## config.mk

```make
export PLATFORM = asap7
export DESIGN_NAME = gpio_input_debounce
export DESIGN_NICKNAME = d
export VERILOG_FILES = /design/src/rtl/gpio_debounce_chan.sv /design/src/rtl/gpio_input_debounce.sv
export SDC_FILE = /design/constraint.sdc
export NUM_CORES = 1
export LEC_CHECK = 0
export ABC_AREA = 1
export BUFFER_PORTS_ARGS = -buffer_cell BUFx3_ASAP7_75t_R
export CAP_MARGIN = 20
export CORE_ASPECT_RATIO = 1.1
export CORE_MARGIN = 1
export CORE_UTILIZATION = 40
export CORNER = BC
export DETAILED_ROUTE_END_ITERATION = 8
export HOLD_SLACK_MARGIN = 10.0
export PLACE_DENSITY = 0.71
export SLEW_MARGIN = 20
export SYNTH_ARGS = -nofsm -noshare
export SYNTH_HDL_FRONTEND = slang
export SYNTH_SLANG_ARGS = --single-unit
export TNS_END_PERCENT = 10
```

## constraint.sdc

```tcl
# times in ps, capacitances in fF
create_clock -name clock -period 470 [get_ports clock]
set_input_delay 47 -clock clock [delete_from_list [all_inputs] [get_ports clock]]
set_output_delay 47 -clock clock [all_outputs]
set_load 1 [all_outputs]
```

## src/rtl/gpio_debounce_chan.sv

```systemverilog
// One input channel: two-flop synchroniser, tick-driven debounce counter,
// registered edge pulses and a sticky pending flag.
module gpio_debounce_chan #(
    parameter int   DEBOUNCE_TICKS = 10,
    parameter int   CNT_W          = 5,
    parameter logic INIT           = 1'b0
) (
    input  logic clock,
    input  logic reset,
    input  logic pad_i,
    input  logic tick_i,
    input  logic irq_en_i,
    input  logic pend_clr_i,
    output logic gpio_o,
    output logic rise_o,
    output logic fall_o,
    output logic pending_o,
    output logic irq_d_o
);
    logic             sync1_q, sync2_q;
    logic             stable_q, stable_d;
    logic [CNT_W-1:0] cnt_q, cnt_d;
    logic             rise_q, fall_q;
    logic             pend_q, pend_d;

    // Any cycle where the synchronised pin agrees with the stable level
    // throws away accumulated progress, tick or not.
    always_comb begin
        stable_d = stable_q;
        cnt_d    = cnt_q;
        if (sync2_q == stable_q) begin
            cnt_d = '0;
        end else if (tick_i) begin
            if (cnt_q == CNT_W'(DEBOUNCE_TICKS - 1)) begin
                stable_d = sync2_q;
                cnt_d    = '0;
            end else begin
                cnt_d = cnt_q + 1'b1;
            end
        end
    end

    // Set dominates clear so an edge arriving with a clear is never lost.
    assign pend_d  = ((rise_q | fall_q) & irq_en_i) | (pend_q & ~pend_clr_i);
    assign irq_d_o = pend_d & irq_en_i;

    always_ff @(posedge clock or posedge reset) begin
        if (reset) begin
            sync1_q  <= INIT;
            sync2_q  <= INIT;
            stable_q <= INIT;
            cnt_q    <= '0;
            rise_q   <= 1'b0;
            fall_q   <= 1'b0;
            pend_q   <= 1'b0;
        end else begin
            sync1_q  <= pad_i;
            sync2_q  <= sync1_q;
            stable_q <= stable_d;
            cnt_q    <= cnt_d;
            rise_q   <= stable_d & ~stable_q;
            fall_q   <= ~stable_d & stable_q;
            pend_q   <= pend_d;
        end
    end

    assign gpio_o    = stable_q;
    assign rise_o    = rise_q;
    assign fall_o    = fall_q;
    assign pending_o = pend_q;
endmodule

```

## src/rtl/gpio_input_debounce.sv

```systemverilog
// Board-level GPIO input conditioner: shared debounce tick prescaler feeding
// WIDTH independent channels, plus a single level interrupt.
module gpio_input_debounce #(
    parameter int               WIDTH          = 8,
    parameter int               TICK_DIV       = 24000,
    parameter int               DEBOUNCE_TICKS = 10,
    parameter logic [WIDTH-1:0] INIT_VALUE     = '0
) (
    input  logic             clock,
    input  logic             reset,
    input  logic [WIDTH-1:0] pad_i,
    output logic [WIDTH-1:0] gpio_o,
    output logic [WIDTH-1:0] rise_o,
    output logic [WIDTH-1:0] fall_o,
    input  logic [WIDTH-1:0] irq_en_i,
    input  logic [WIDTH-1:0] pend_clr_i,
    output logic [WIDTH-1:0] pending_o,
    output logic             irq_o
);
    localparam int CNT_W = $clog2(DEBOUNCE_TICKS) + 1;
    localparam int PRE_W = $clog2(TICK_DIV) + 1;

    logic [PRE_W-1:0] pre_q, pre_d;
    logic             tick;
    logic [WIDTH-1:0] irq_d;
    logic             irq_q;

    assign tick  = (pre_q == PRE_W'(TICK_DIV - 1));
    assign pre_d = tick ? '0 : pre_q + 1'b1;

    // irq is taken from next-state pending so it tracks pending_o with no lag.
    always_ff @(posedge clock or posedge reset) begin
        if (reset) begin
            pre_q <= '0;
            irq_q <= 1'b0;
        end else begin
            pre_q <= pre_d;
            irq_q <= |irq_d;
        end
    end

    assign irq_o = irq_q;

    for (genvar i = 0; i < WIDTH; i++) begin : g_chan
        gpio_debounce_chan #(
            .DEBOUNCE_TICKS (DEBOUNCE_TICKS),
            .CNT_W          (CNT_W),
            .INIT           (INIT_VALUE[i])
        ) u_chan (
            .clock      (clock),
            .reset      (reset),
            .pad_i      (pad_i[i]),
            .tick_i     (tick),
            .irq_en_i   (irq_en_i[i]),
            .pend_clr_i (pend_clr_i[i]),
            .gpio_o     (gpio_o[i]),
            .rise_o     (rise_o[i]),
            .fall_o     (fall_o[i]),
            .pending_o  (pending_o[i]),
            .irq_d_o    (irq_d[i])
        );
    end
endmodule

```

# ---- Word level (Yosys, flattened, before mapping)
# Index checks and enable logic that the tools add are counted.
dict set report word_totals {
  regBits 105
  out_inout_bits 33
}
dict set report classes {
  addsub 9
  eq_ne 17
  mux 49
  bitwise 80
  n_reduce_logical 9
}
# cell n
set op_table {}
lappend op_table {{two-way mux 5 bit} 24}
lappend op_table {{adder 5 x 1 -> 5 bit (second input constant)} 8}
lappend op_table {{bitwise AND 1 bit} 40}
lappend op_table {{== test 5 x 4 -> 1 bit (second input constant)} 8}
lappend op_table {{two-way mux 1 bit} 24}
lappend op_table {{NOT 1 bit} 24}
lappend op_table {{adder 16 x 1 -> 16 bit (second input constant)} 1}
lappend op_table {{== test 16 x 15 -> 1 bit (second input constant)} 1}
lappend op_table {{two-way mux 16 bit} 1}
lappend op_table {{bitwise OR 1 bit} 16}
lappend op_table {{nonzero test 2 bit} 8}
lappend op_table {{== test 1 bit} 8}
lappend op_table {{OR reduction 8 bit} 1}

# ---- Logic depth before layout (Yosys ltp)
# Gate-level depths: netlist (run 1).
dict set report depth {
  depth_word 6
  ltp_mapped 8
}

# ---- Hierarchy
# A second synthesis (run 1) with hierarchy kept.
dict set report unflattened {
  cells_unflattened 636
  area_unflattened_um2 103.926
}
# module n_inst cells_each area_per_inst_um2 seq_area_each_um2
set by_module_without_submodules {}
lappend by_module_without_submodules {gpio_debounce_chan 8 65 10.877 4.170}
lappend by_module_without_submodules {gpio_input_debounce 1 116 16.913 6.444}

# ---- Least setup slack after synthesis (run 1)
# Ideal clock, no wire load.
dict set report synth_timing {
  kind {reg2reg}
  from {reg pre_q[0]}
  to {reg pre_q[7]}
  setup_time_ps 15.6
  arrival_ps 187.0
  t_required_ps 454.4
  setup_slack_ps 267.4
  path_stages_with_launch 8
  n_path_buf 1
  path_cell_list {DFFASRHQNx1 NOR2x2 NAND2x2 NOR2x2 NAND2x2 NOR2x2 BUFx3 AOI211x1}
}
dict set report synth_between {
  elab_chain_cells 2
}
# item line_no
set synth_rtl {}
lappend synth_rtl {{start, declared} gpio_input_debounce.sv:23} ;# logic [PRE_W-1:0] pre_q, pre_d;
lappend synth_rtl {{start signal, assigned} gpio_input_debounce.sv:37} ;# pre_q <= pre_d;
lappend synth_rtl {{adder 16 x 1 -> 16 bit / == test 16 x 15 -> 1 bit (equally long branches)} {gpio_input_debounce.sv:29, gpio_input_debounce.sv:28}}
lappend synth_rtl {{two-way mux 16 bit *} gpio_input_debounce.sv:29} ;# assign pre_d = tick ? '0 : pre_q + 1'b1;
lappend synth_rtl {{via pre_d[7]} gpio_input_debounce.sv:23}
# Mark *: on every way through the listed nets, which the timed path passes. The rest lies on a longest branch.
# A chain may end at the register's enable or synchronous reset.

# ---- Final worst setup path (run 1)
dict set report layout_timing {
  from {reg pre_q[0]}
  to {reg g_chan[5].u_chan.cnt_q[1]}
}
dict set report layout_between {
  elab_chain_cells 2
}
# item line_no
set layout_rtl {}
lappend layout_rtl {{== test 16 x 15 -> 1 bit} gpio_input_debounce.sv:28} ;# assign tick = (pre_q == PRE_W'(TICK_DIV - 1));
lappend layout_rtl {{nonzero test 2 bit (no source line)} --}
lappend layout_rtl {{end signal, assigned} gpio_debounce_chan.sv:60} ;# cnt_q <= cnt_d;
lappend layout_rtl {{end, declared} gpio_debounce_chan.sv:22} ;# logic [CNT_W-1:0] cnt_q, cnt_d;
# No other way between the ends.

==> run_results.csv, run 1 <==
group,metric,value,unit
placed_design,numPlacedInstances,951,
cts,cts.htree.levels,3,
grt,grt_remaining_overflow,0,
logic_synthesis,synth-async-reset-ratio,100,%
grt,grt.m2_usage,14.7,%
timing,timing_worst_slew_pin_value,213,ps
timing,grt_setup_unrepaired,"false",
timing,timing_hold_violations_final,0,
routing,drt_pass1_iterations,3,
layout,fin_nets,901,
layout,filler_cell_count,1189,
cts,tritoncts,"done",
routing,vias_per_cell,5.75,
floorplan,std_cell_rows,59,
floorplan,die_height,18.0,um
cts,cts_max_path_buffers,2,
cts,path_clk_slew,21,ps
worst_setup_path,worst-endpoint-arrival,299,ps
routing,final_antenna_net_count,0,
logic_synthesis,post-synth-top-count-cell,"NAND2x1_ASAP7_75t_R",
timing,slew_violations,0,
pwr,cellLeakagePower,52.9,nW
worst_setup_path,critical_path_peak_fanout,32,
grt,global_route.usage.m4,1.54,%
cts,clk_root_buffer_cell,"BUFx4_ASAP7_75t_R",
timing,worst_clock_skew,4.68,ps
logic_synthesis,yosys.cell_types.count,27,
worst_setup_path,reg2reg_depth,7,
logic_synthesis,synth.avg_cell_area,0.132,um^2
layout,final-instance-count-excl-fill,998,
routing,initialDrtViolationCount,77,
grt,first_global_vias,5438,
layout,antenna_cells,0,
logic_synthesis,synth_warnings,1,
min_path,hold_sp,"pend_clr_i[3]",
cts,cts-resized-gates,0,
floorplan,core_region_area,231,um^2
logic_synthesis,synthFlopType,"DFFASRHQNx1_ASAP7_75t_R",
cts,numCtsBuffers,9,
timing,finalCritPeriodShare,54.0,%
pwr,worst_ir_drop_vdd,1380,uV
status,run_status,"finished, final reports clean",
min_path,hold_depth,3,
timing,final-setup-viol-count,0,
worst_setup_path,critical_path.reg2reg.startpoint,"pre_q[0]",
grt,gr-usage-m3,12.8,%
floorplan,die_width,16.6,um
logic_synthesis,synth_seq_cells,105,
grt,largest_net_degree_at_the_start_of_global_routing,60,
worst_setup_path,timing_worst_setup_path_type,"flip-flop to flip-flop",
grt,grt_util_all_layers,6.30,%
timing,post-route-min-period,254,ps
logic_synthesis,postSynthCellCount,709,
worst_setup_path,crit_required,515,ps
logic_synthesis,syn_area,93.3,um^2
floorplan,io-pin-count,59,
min_path,min_path_type,"input pin to flip-flop",
routing,detail_route.wl_per_cell,1.47,um
logic_synthesis,synth_largest_type_area_fraction,42.6,%
timing,worst_slew_margin_rel,33.6,%
placed_design,place_congestion,0.536,
routing,route.detailed.drc,0,
logic_synthesis,synth.cells.most_frequent,"NAND2x1_ASAP7_75t_R, INVx1_ASAP7_75t_R, DFFASRHQNx1_ASAP7_75t_R, NOR2x1_ASAP7_75t_R, BUFx2_ASAP7_75t_R",
worst_setup_path,critical_path.startpoint_type,"flip-flop",
logic_synthesis,synth_area_leader_cell,"DFFASRHQNx1_ASAP7_75t_R",
floorplan,total_die_area,298,um^2
layout,layout-drive-gt1-share,21.7,%
worst_setup_path,reg2reg_to,"g_chan[5].u_chan.cnt_q[1]",
grt,grt_first_pass_wirelength,2.50,mm
grt,global_route.peak_usage_layer,"M2",
layout,area_growth_syn_to_layout,15.5,%
cts,clk_latency,52,ps
timing,setup_tns,0,ps
cts,cts_setup_buffers,0,
routing,finalWirelength,1.47,mm
worst_setup_path,reg2reg_slack,216,ps
placed_design,placement.io_buffers,58,
layout,sequential_standard_cell_area,39.8,um^2
layout,multi_input_comb_area,45.2,um^2
timing,maxClockFrequency,3.94,GHz
worst_setup_path,setup.worst_path.end_class,"flip-flop",
run,cap_viol_max_count,0,
placed_design,hpwlAfterDp,1.08,mm
logic_synthesis,ys_seq_area_share,42.6,%
min_path,hold_path_end,"g_chan[3].u_chan.pending_o",
pwr,power_per_cell_area,4670,mW/mm^2
cts,clkSinkCount,105,
floorplan,effective_utilization_at_floorplan,40.3,%
logic_synthesis,synth.area.top_cells,"DFFASRHQNx1_ASAP7_75t_R, NAND2x1_ASAP7_75t_R, NOR2x1_ASAP7_75t_R",
routing,dr_total_vias,5743,
sequential cells by signal, indices dropped and copies added (netlist names):
name and count:
g_chan.u_chan.cnt_q 40, pre_q 16, g_chan.u_chan.fall_o 8, g_chan.u_chan.gpio_o 8, g_chan.u_chan.pending_o 8, g_chan.u_chan.rise_o 8
g_chan.u_chan.sync1_q 8, g_chan.u_chan.sync2_q 8, irq_o 1
critical path, stage by stage, from the launching register on:
cell and delay, ps:
DFFASRHQNx1_ASAP7_75t_R 54, NOR2x2_ASAP7_75t_R 17, NAND2x2_ASAP7_75t_R 23, NOR2x2_ASAP7_75t_R 19, NAND2x2_ASAP7_75t_R 29, NOR2x2_ASAP7_75t_R 60, NAND2x1_ASAP7_75t_R 29, NAND2x1_ASAP7_75t_R 8
final cells by class:
| class | instances | share of cell area, % |
|---|---|---|
| Tap cell | 118 | 3.19 |
| Multi-Input combinational cell | 447 | 41.9 |
| Tie cell | 105 | 4.26 |
| Clock inverter | 2 | 0.176 |
| Sequential cell | 105 | 36.9 |
| Clock buffer | 14 | 1.72 |
| Timing Repair Buffer | 90 | 6.94 |
| Inverter | 117 | 4.84 |
cells in the final DEF, fill, tap and decap left out, types with 12 or more instances in the layout:
| cell | instances |
|---|---|
| INVx1_ASAP7_75t_R | 110 |
| AOI21x1_ASAP7_75t_R | 29 |
| AND2x2_ASAP7_75t_R | 23 |
| AND3x1_ASAP7_75t_R | 32 |
| DFFASRHQNx1_ASAP7_75t_R | 105 |
| BUFx3_ASAP7_75t_R | 58 |
| NAND2x1_ASAP7_75t_R | 137 |
| TIEHIx1_ASAP7_75t_R | 105 |
| BUFx2_ASAP7_75t_R | 31 |
| AO21x1_ASAP7_75t_R | 19 |
| NAND3x1_ASAP7_75t_R | 12 |
| NOR2x1_ASAP7_75t_R | 102 |
| OAI21x1_ASAP7_75t_R | 29 |
| XOR2x2_ASAP7_75t_R | 12 |
worst max path at each step:
stage	startpoint	slack (ps)	endpoint	depth (start not counted)
2_1_floorplan	reset	230	g_chan[0].u_chan.cnt_q[0]	1
3_3_place_gp	pre_q[0]	227	g_chan[7].u_chan.gpio_o	7
3_5_place_dp	pre_q[0]	223	g_chan[0].u_chan.cnt_q[1]	7
4_1_cts	pre_q[0]	221	g_chan[0].u_chan.gpio_o	7
5_1_grt	pre_q[0]	209	g_chan[1].u_chan.gpio_o	7
6_report	pre_q[0]	216	g_chan[5].u_chan.cnt_q[1]	7
per-layer routing:
layer,share of wire (%),vias up,wire [um]
M7,0,-,0
M5,2.4,0,35
M6,0,0,0
M1,-,2345,-
M3,50,201,730
M4,6.8,32,100
M2,41,3165,602
kinds of logic (layout without fill, tap and decap cells):
kind of cell	after synthesis	after routing	synth area share, %
simple gates	339	339	34.5
buf+inv	156	223	8.89
compound gates	87	87	10.3
xor+xnor	21	21	3.61
flops	105	105	42.6
other cells	1	105	0.0469
where the power goes:
group | leakage (nW) | internal, mW | switching (mW)
Sequential | 11.0 | 0.210 | 0.00794
Clock | 1.67 | 0.102 | 0.112
Combinational | 40.2 | 0.0271 | 0.0448
Total | 52.9 | 0.338 | 0.164
through the flow:
step	utilization [%]	hold WS [ps]	worst slack, ps	power [mW]	instance area [um^2]
after detailed placement	44.7	31.1	223	0.292	103
after CTS	46.6	10.1	221	0.507	108
final	46.6	12.7	216	0.503	108
after floorplan	-	30.8	230	0.280	97.9
after global routing	46.6	10.3	209	0.520	108
after global placement	44.7	31.0	227	0.292	103
timing repair:
item                       4_1_cts  5_1_grt
hold buffers                    31        0
hold endpoints to repair        16        0
setup endpoints to repair        0        0
Note: power is estimated with default switching activity, not from simulation.
==> run 2, diff against run 1 <==
--- a/config.mk
+++ b/config.mk
@@ -14,7 +14,7 @@
 export CORNER = BC
 export DETAILED_ROUTE_END_ITERATION = 8
 export HOLD_SLACK_MARGIN = 10.0
-export PLACE_DENSITY = 0.71
+export PLACE_DENSITY = 0.73
 export SLEW_MARGIN = 20
 export SYNTH_ARGS = -nofsm -noshare
 export SYNTH_HDL_FRONTEND = slang
==> constraint.sdc (replaced) <==
# times in ps, capacitances in fF
create_clock -name clock -period 220 [get_ports clock]
set_input_delay 22 -clock clock [delete_from_list [all_inputs] [get_ports clock]]
set_output_delay 22 -clock clock [all_outputs]
set_load 1 [all_outputs]
==> run 2 against run 1 <==
  * Global-route usage grew 0.46 points
  * Register-to-register slack worse by 210 ps
  * Non-clock buffer count increased by 68
  * Power grew 110%
  * Via count is 6.6% higher
  * Worst setup slack worse by 210 ps
  * Largest cell class unchanged
==> run_results.csv, run 2 (synthesis gave the netlist of run 1 again) <==
group,metric,value,unit
status,run_status,"finished, final reports clean",
worst_setup_path,reg2reg_to,"g_chan[0].u_chan.cnt_q[1]",
floorplan,io-pin-count,59,
run,cap_viol_max_count,0,
layout,final-instance-count-excl-fill,1066,
pwr,cellLeakagePower,56.7,nW
timing,setup_tns,0,ps
grt,largest_net_degree_at_the_start_of_global_routing,35,
routing,detailroute.wirelength.m4,109,um
worst_setup_path,critical_path.reg2reg.startpoint,"pre_q[0]",
grt,grt_util_all_layers,6.76,%
timing,slew_violations,0,
timing,worst_slew_margin_rel,81.0,%
layout,area_growth_syn_to_layout,20.9,%
cts,clk_root_buffer_cell,"BUFx4_ASAP7_75t_R",
layout,layout_common_cells,"NAND2x1_ASAP7_75t_R, INVx1_ASAP7_75t_R, DFFASRHQNx1_ASAP7_75t_R, TIEHIx1_ASAP7_75t_R, NOR2x1_ASAP7_75t_R",
floorplan,effective_utilization_at_floorplan,40.3,%
layout,most_common_cell_after_layout_fill_and_taps_aside,"NAND2x1_ASAP7_75t_R",
timing,post-route-min-period,210,ps
timing,final-setup-viol-count,0,
grt,first_global_vias,5896,
floorplan,die_height,18.0,um
placed_design,place_congestion,0.554,
grt,grt_remaining_overflow,0,
cts,cts.htree.levels,3,
timing,worst_clock_skew,5.13,ps
cts,clk_latency,52,ps
worst_setup_path,worst-endpoint-arrival,248,ps
cts,clkSinkCount,105,
layout,fin_nets,969,
placed_design,dpl-instance-area,105,um^2
timing,timing.final.ws_setup,10.3,ps
floorplan,core_region_area,231,um^2
min_path,hold_depth,5,
placed_design,placement.setup.worst_slack,12.2,ps
layout,antenna_cells,0,
timing,grt_setup_unrepaired,"false",
routing,initialDrtViolationCount,126,
placed_design,hpwlAfterDp,1.14,mm
routing,final_antenna_net_count,0,
worst_setup_path,reg2reg_depth,7,
worst_setup_path,setup.worst_path.end_class,"flip-flop",
layout,layout.cell_area.non_filler,113,um^2
timing,finalCritPeriodShare,95.3,%
routing,wl_m3,803,um
routing,vias_per_cell,5.74,
layout,largestRegisters,"g_chan.u_chan.cnt_q: 40 flops, pre_q: 16 flops",
placed_design,placement.io_buffers,58,
min_path,min_path_type,"input pin to flip-flop",
pwr,report.power.total,1.03,mW
floorplan,std_cell_rows,59,
min_path,hold_sp,"pad_i[3]",
cts,tritoncts,"done",
grt,grt_first_pass_wirelength,2.68,mm
timing,timing_worst_slew_pin_value,60.7,ps
layout,top_register,"g_chan.u_chan.cnt_q",
timing,timing_hold_violations_final,0,
pwr,power_per_cell_area,9160,mW/mm^2
cts,cts-resized-gates,0,
floorplan,die_width,16.6,um
pwr,worst_ir_drop_vdd,3920,uV
placed_design,numPlacedInstances,965,
worst_setup_path,critical_path.startpoint_type,"flip-flop",
routing,route.detailed.drc,0,
routing,drt_pass1_iterations,2,
routing,dr_total_vias,6120,
worst_setup_path,crit_required,258,ps
floorplan,total_die_area,298,um^2
worst_setup_path,timing_worst_setup_path_type,"flip-flop to flip-flop",
timing,maxClockFrequency,4.77,GHz
routing,detail_route.wl_per_cell,1.48,um
cts,cts_max_path_buffers,2,
cts,path_clk_slew,26,ps
routing,finalWirelength,1.58,mm
worst_setup_path,reg2reg_slack,10,ps
layout,layout-drive-gt1-share,27.3,%
worst_setup_path,critical_path_peak_fanout,7,
cts,numCtsBuffers,9,
layout,flip_flop_count_of_the_largest_register_after_layout,40,
min_path,hold_path_end,"g_chan[3].u_chan.sync1_q",
routing,length_of_routed_wiring_on_m2,637,um
[run 2: worst max-delay path by stage]
stage,cells past startpoint,startpoint,to,slack (ps)
after floorplan,1,reset,g_chan[0].u_chan.cnt_q[0],5
after global placement,7,pre_q[0],g_chan[1].u_chan.cnt_q[4],18
after detailed placement,7,pre_q[0],g_chan[0].u_chan.cnt_q[1],12
after CTS,7,pre_q[0],g_chan[0].u_chan.cnt_q[1],9
after global routing,7,pre_q[0],g_chan[5].u_chan.cnt_q[1],1
final,7,pre_q[0],g_chan[0].u_chan.cnt_q[1],10
[run 2: cell type report]
type | count | area (um^2)
sequential | 105 | 39.8
tie | 105 | 4.59
inverter | 117 | 5.22
clock inverter | 5 | 0.656
multi-input combinational | 447 | 45.2
tap | 118 | 3.44
clock buffer | 11 | 1.17
timing repair buffer | 158 | 12.8
fill | 1150 | 119
[run 2: worst max-delay path: stages, from the launching register on]
cell,delay (ps)
DFFASRHQNx1_ASAP7_75t_R,54
NOR2x2_ASAP7_75t_R,17
NAND2x2_ASAP7_75t_R,22
NOR3x2_ASAP7_75t_R,24
BUFx3_ASAP7_75t_R,27
AOI21x1_ASAP7_75t_R,26
NAND2x1_ASAP7_75t_R,13
NAND2x1_ASAP7_75t_R,11
[run 2: what timing repair did]
item,4_1_cts,5_1_grt
setup buffers,0,1
endpoints found under the hold margin,40,0
endpoints found under the setup margin,0,1
hold buffers,84,0
[run 2: stage by stage]
step           util [%]  hold WS [ps]
3_3_place_gp       45.3          22.2
3_5_place_dp       45.3          22.2
6_report           48.8          12.8
5_1_grt            48.8          10.1
2_1_floorplan         -          12.0
4_1_cts            48.7          10.9
[run 2: metal layers]
| metal | part of all wire (%) | vias to the layer above | GRT usage (%) |
|---|---|---|---|
| M1 | - | 2480 | - |
| M2 | 40 | 3376 | 15.7 |
| M3 | 51 | 236 | 14.0 |
| M4 | 6.9 | 28 | 1.44 |
| M5 | 2.0 | 0 | 1.84 |
| M6 | 0 | 0 | 0 |
| M7 | 0 | - | 0 |
[run 2: power breakdown]
group	switching (mW)	internal [mW]	leakage, nW
sequential	0.0171	0.448	11.0
combinational	0.102	0.0744	44.5
clock	0.252	0.141	1.22
==> run 3, diff against run 2 <==
--- a/config.mk
+++ b/config.mk
@@ -8,13 +8,15 @@
 export ABC_AREA = 1
 export BUFFER_PORTS_ARGS = -buffer_cell BUFx3_ASAP7_75t_R
 export CAP_MARGIN = 20
+export CELL_PAD_IN_SITES_DETAIL_PLACEMENT = 0
+export CELL_PAD_IN_SITES_GLOBAL_PLACEMENT = 1
 export CORE_ASPECT_RATIO = 1.1
 export CORE_MARGIN = 1
 export CORE_UTILIZATION = 40
 export CORNER = BC
 export DETAILED_ROUTE_END_ITERATION = 8
 export HOLD_SLACK_MARGIN = 10.0
-export PLACE_DENSITY = 0.73
+export PLACE_DENSITY = 0.85
 export SLEW_MARGIN = 20
 export SYNTH_ARGS = -nofsm -noshare
 export SYNTH_HDL_FRONTEND = slang
==> run 3 against run 2 <==
  * Power is 2.4% higher
  * Sequential share of layout area hardly changed
  * Clock skew is 1.2 ps lower
  * Combinational power hardly changed
  * Global-route usage is 0.052 points lower
  * Hold slack worse by 0.32 ps
  * Count of clock-buffer cells in the layout is 1 higher
  * Final cell count is 0.38% lower
  * Die area stayed put
  * Register-to-register slack hardly changed
  * Clock power is 6.6% higher
  * Worst setup slack worse by 1.5 ps
  * Critical path type unchanged
==> run_results.csv, run 3 (synthesis gave the netlist of run 1 again) <==
group,metric,value,unit
status,run_status,"finished, final reports clean",
cts,cts.htree.levels,3,
timing,finalCritPeriodShare,96.0,%
routing,dr_total_vias,6055,
worst_setup_path,reg2reg_to,"g_chan[6].u_chan.gpio_o",
worst_setup_path,reg2reg_depth,7,
timing,grt_setup_unrepaired,"false",
layout,antenna_cells,0,
worst_setup_path,critical_path.reg2reg.startpoint,"pre_q[0]",
worst_setup_path,worst_path_most_repeated_cell,"NOR2x1_ASAP7_75t_R",
cts,cts_setup_buffers,0,
routing,drt_pass1_iterations,4,
timing,setup_tns,0,ps
worst_setup_path,reg2reg_slack,9,ps
worst_setup_path,critical_path.startpoint_type,"flip-flop",
floorplan,core_region_area,231,um^2
pwr,swShare,33.7,%
cts,tritoncts,"done",
timing,fin_hold_ws,12.5,ps
grt,grt_remaining_overflow,0,
placed_design,hpwlAfterDp,1.11,mm
timing,timing_worst_slew_pin_value,104,ps
routing,final_antenna_net_count,0,
layout,fin_nets,965,
grt,grt_util_all_layers,6.71,%
grt,first_global_vias,5884,
layout,largestRegisters,"g_chan.u_chan.cnt_q: 40 flops, pre_q: 16 flops",
worst_setup_path,setup.worst_path.end_class,"flip-flop",
timing,final-setup-viol-count,0,
layout,area_growth_syn_to_layout,20.8,%
pwr,cell_internal_pwr,701,uW
worst_setup_path,timing_worst_setup_path_type,"flip-flop to flip-flop",
timing,worst_slew_margin_rel,67.6,%
pwr,reg_power_share,44.0,%
floorplan,total_die_area,298,um^2
pwr,net_switching_power,357,uW
routing,finalWirelength,1.55,mm
cts,clkSinkCount,105,
worst_setup_path,path_cells,"NOR2x2 -> NAND2x2 -> NOR3x2 -> BUFx6f -> NAND3x1 -> NOR2x1 -> NOR2x1",
routing,vias_per_cell,5.70,
pwr,share_comb_of_total_power,16.5,%
timing,timing_hold_violations_final,0,
pwr,power_per_cell_area,9390,mW/mm^2
worst_setup_path,crit_required,256,ps
grt,largest_net_degree_at_the_start_of_global_routing,32,
layout,top_register,"g_chan.u_chan.cnt_q",
floorplan,die_width,16.6,um
placed_design,place_congestion,0.539,
pwr,cellLeakagePower,57.1,nW
cts,cts_max_path_buffers,2,
routing,initialDrtViolationCount,149,
routing,route.detailed.drc,0,
layout,flip_flop_count_of_the_largest_register_after_layout,40,
floorplan,effective_utilization_at_floorplan,40.3,%
layout,final-instance-count-excl-fill,1062,
layout,layout-drive-gt1-share,27.0,%
pwr,worst_ir_drop_vdd,4410,uV
timing,post-route-min-period,211,ps
timing,maxClockFrequency,4.73,GHz
run,cap_viol_max_count,0,
worst_setup_path,critical_path.slowest_cell,"DFFASRHQNx1_ASAP7_75t_R",
layout,most_common_cell_after_layout_fill_and_taps_aside,"NAND2x1_ASAP7_75t_R",
timing,slew_violations,0,
cts,clk_latency,50,ps
cts,clk_root_buffer_cell,"BUFx4_ASAP7_75t_R",
timing,worst_clock_skew,3.90,ps
routing,detail_route.wl_per_cell,1.46,um
min_path,min_path_type,"input pin to asynchronous set/reset pin",
floorplan,std_cell_rows,59,
placed_design,numPlacedInstances,965,
grt,grt_first_pass_wirelength,2.66,mm
floorplan,io-pin-count,59,
worst_setup_path,crit_path_max_incr_delay,55,ps
cts,path_clk_slew,22,ps
placed_design,placement.io_buffers,58,
layout,layout_common_cells,"NAND2x1_ASAP7_75t_R, INVx1_ASAP7_75t_R, DFFASRHQNx1_ASAP7_75t_R, TIEHIx1_ASAP7_75t_R, NOR2x1_ASAP7_75t_R",
cts,numCtsBuffers,9,
worst_setup_path,critical_path_peak_fanout,16,
pwr,clockPowerShare,39.5,%
floorplan,die_height,18.0,um
worst_setup_path,worst-endpoint-arrival,248,ps
run 3: worst max-delay path, delay by kind of cell (launching register included):
| kind | cells | cell delay [ps] |
|---|---|---|
| and+or+nand+nor | 6 | 110 |
| DFF | 1 | 55 |
| buffers and inverters | 1 | 23 |
run 3: worst max-delay path by stage:
stage	from	endpoint	slack (ps)	cells after the start
floorplan	reset	g_chan[0].u_chan.cnt_q[0]	5	1
global placement	pre_q[0]	g_chan[0].u_chan.cnt_q[1]	21	7
detailed placement	pre_q[0]	g_chan[0].u_chan.cnt_q[3]	17	7
CTS	pre_q[0]	g_chan[2].u_chan.cnt_q[0]	15	7
global route	pre_q[0]	g_chan[6].u_chan.cnt_q[0]	4	7
finish	pre_q[0]	g_chan[6].u_chan.gpio_o	9	7
run 3: power groups by stage:
| stage | sequential [mW] | clock (mW) | combinational [mW] |
|---|---|---|---|
| final | 0.466 | 0.419 | 0.175 |
| after global routing | 0.467 | 0.447 | 0.185 |
| after CTS | 0.466 | 0.427 | 0.174 |
| after detailed placement | 0.480 | 0 | 0.146 |
| after global placement | 0.480 | 0 | 0.145 |
| after floorplan | 0.479 | 0 | 0.120 |
run 3: stage by stage:
stage                     util, %  total power, mW  setup slack [ps]  area [um^2]
final                        48.7             1.06              8.80          113
after global placement       45.4            0.625              20.6          105
after floorplan                 -            0.599              4.71         97.9
after detailed placement     45.4            0.625              17.4          105
after CTS                    48.7             1.07              14.9          113
after global routing         48.7             1.10              3.61          113
run 3: layout make-up:
class                           instances  area, um^2
Fill cell                            1217         119
Multi-Input combinational cell        447        45.2
Sequential cell                       105        39.8
Timing Repair Buffer                  154        12.7
Inverter                              117        5.22
Tie cell                              105        4.59
Tap cell                              118        3.44
Clock buffer                           12        1.50
Clock inverter                          4       0.292
run 3: metal layers:
metal,global-route usage (%),routed length [um]
M7,0,0
M2,15.6,637
M3,13.6,758
M4,1.93,120
M5,1.61,30
M6,0,0
run 3: what timing repair did:
| item | in CTS | in global routing |
|---|---|---|
| hold buffers | 81 | 0 |
| endpoints found under the hold margin | 41 | 0 |
| resized for setup | 0 | 0 |
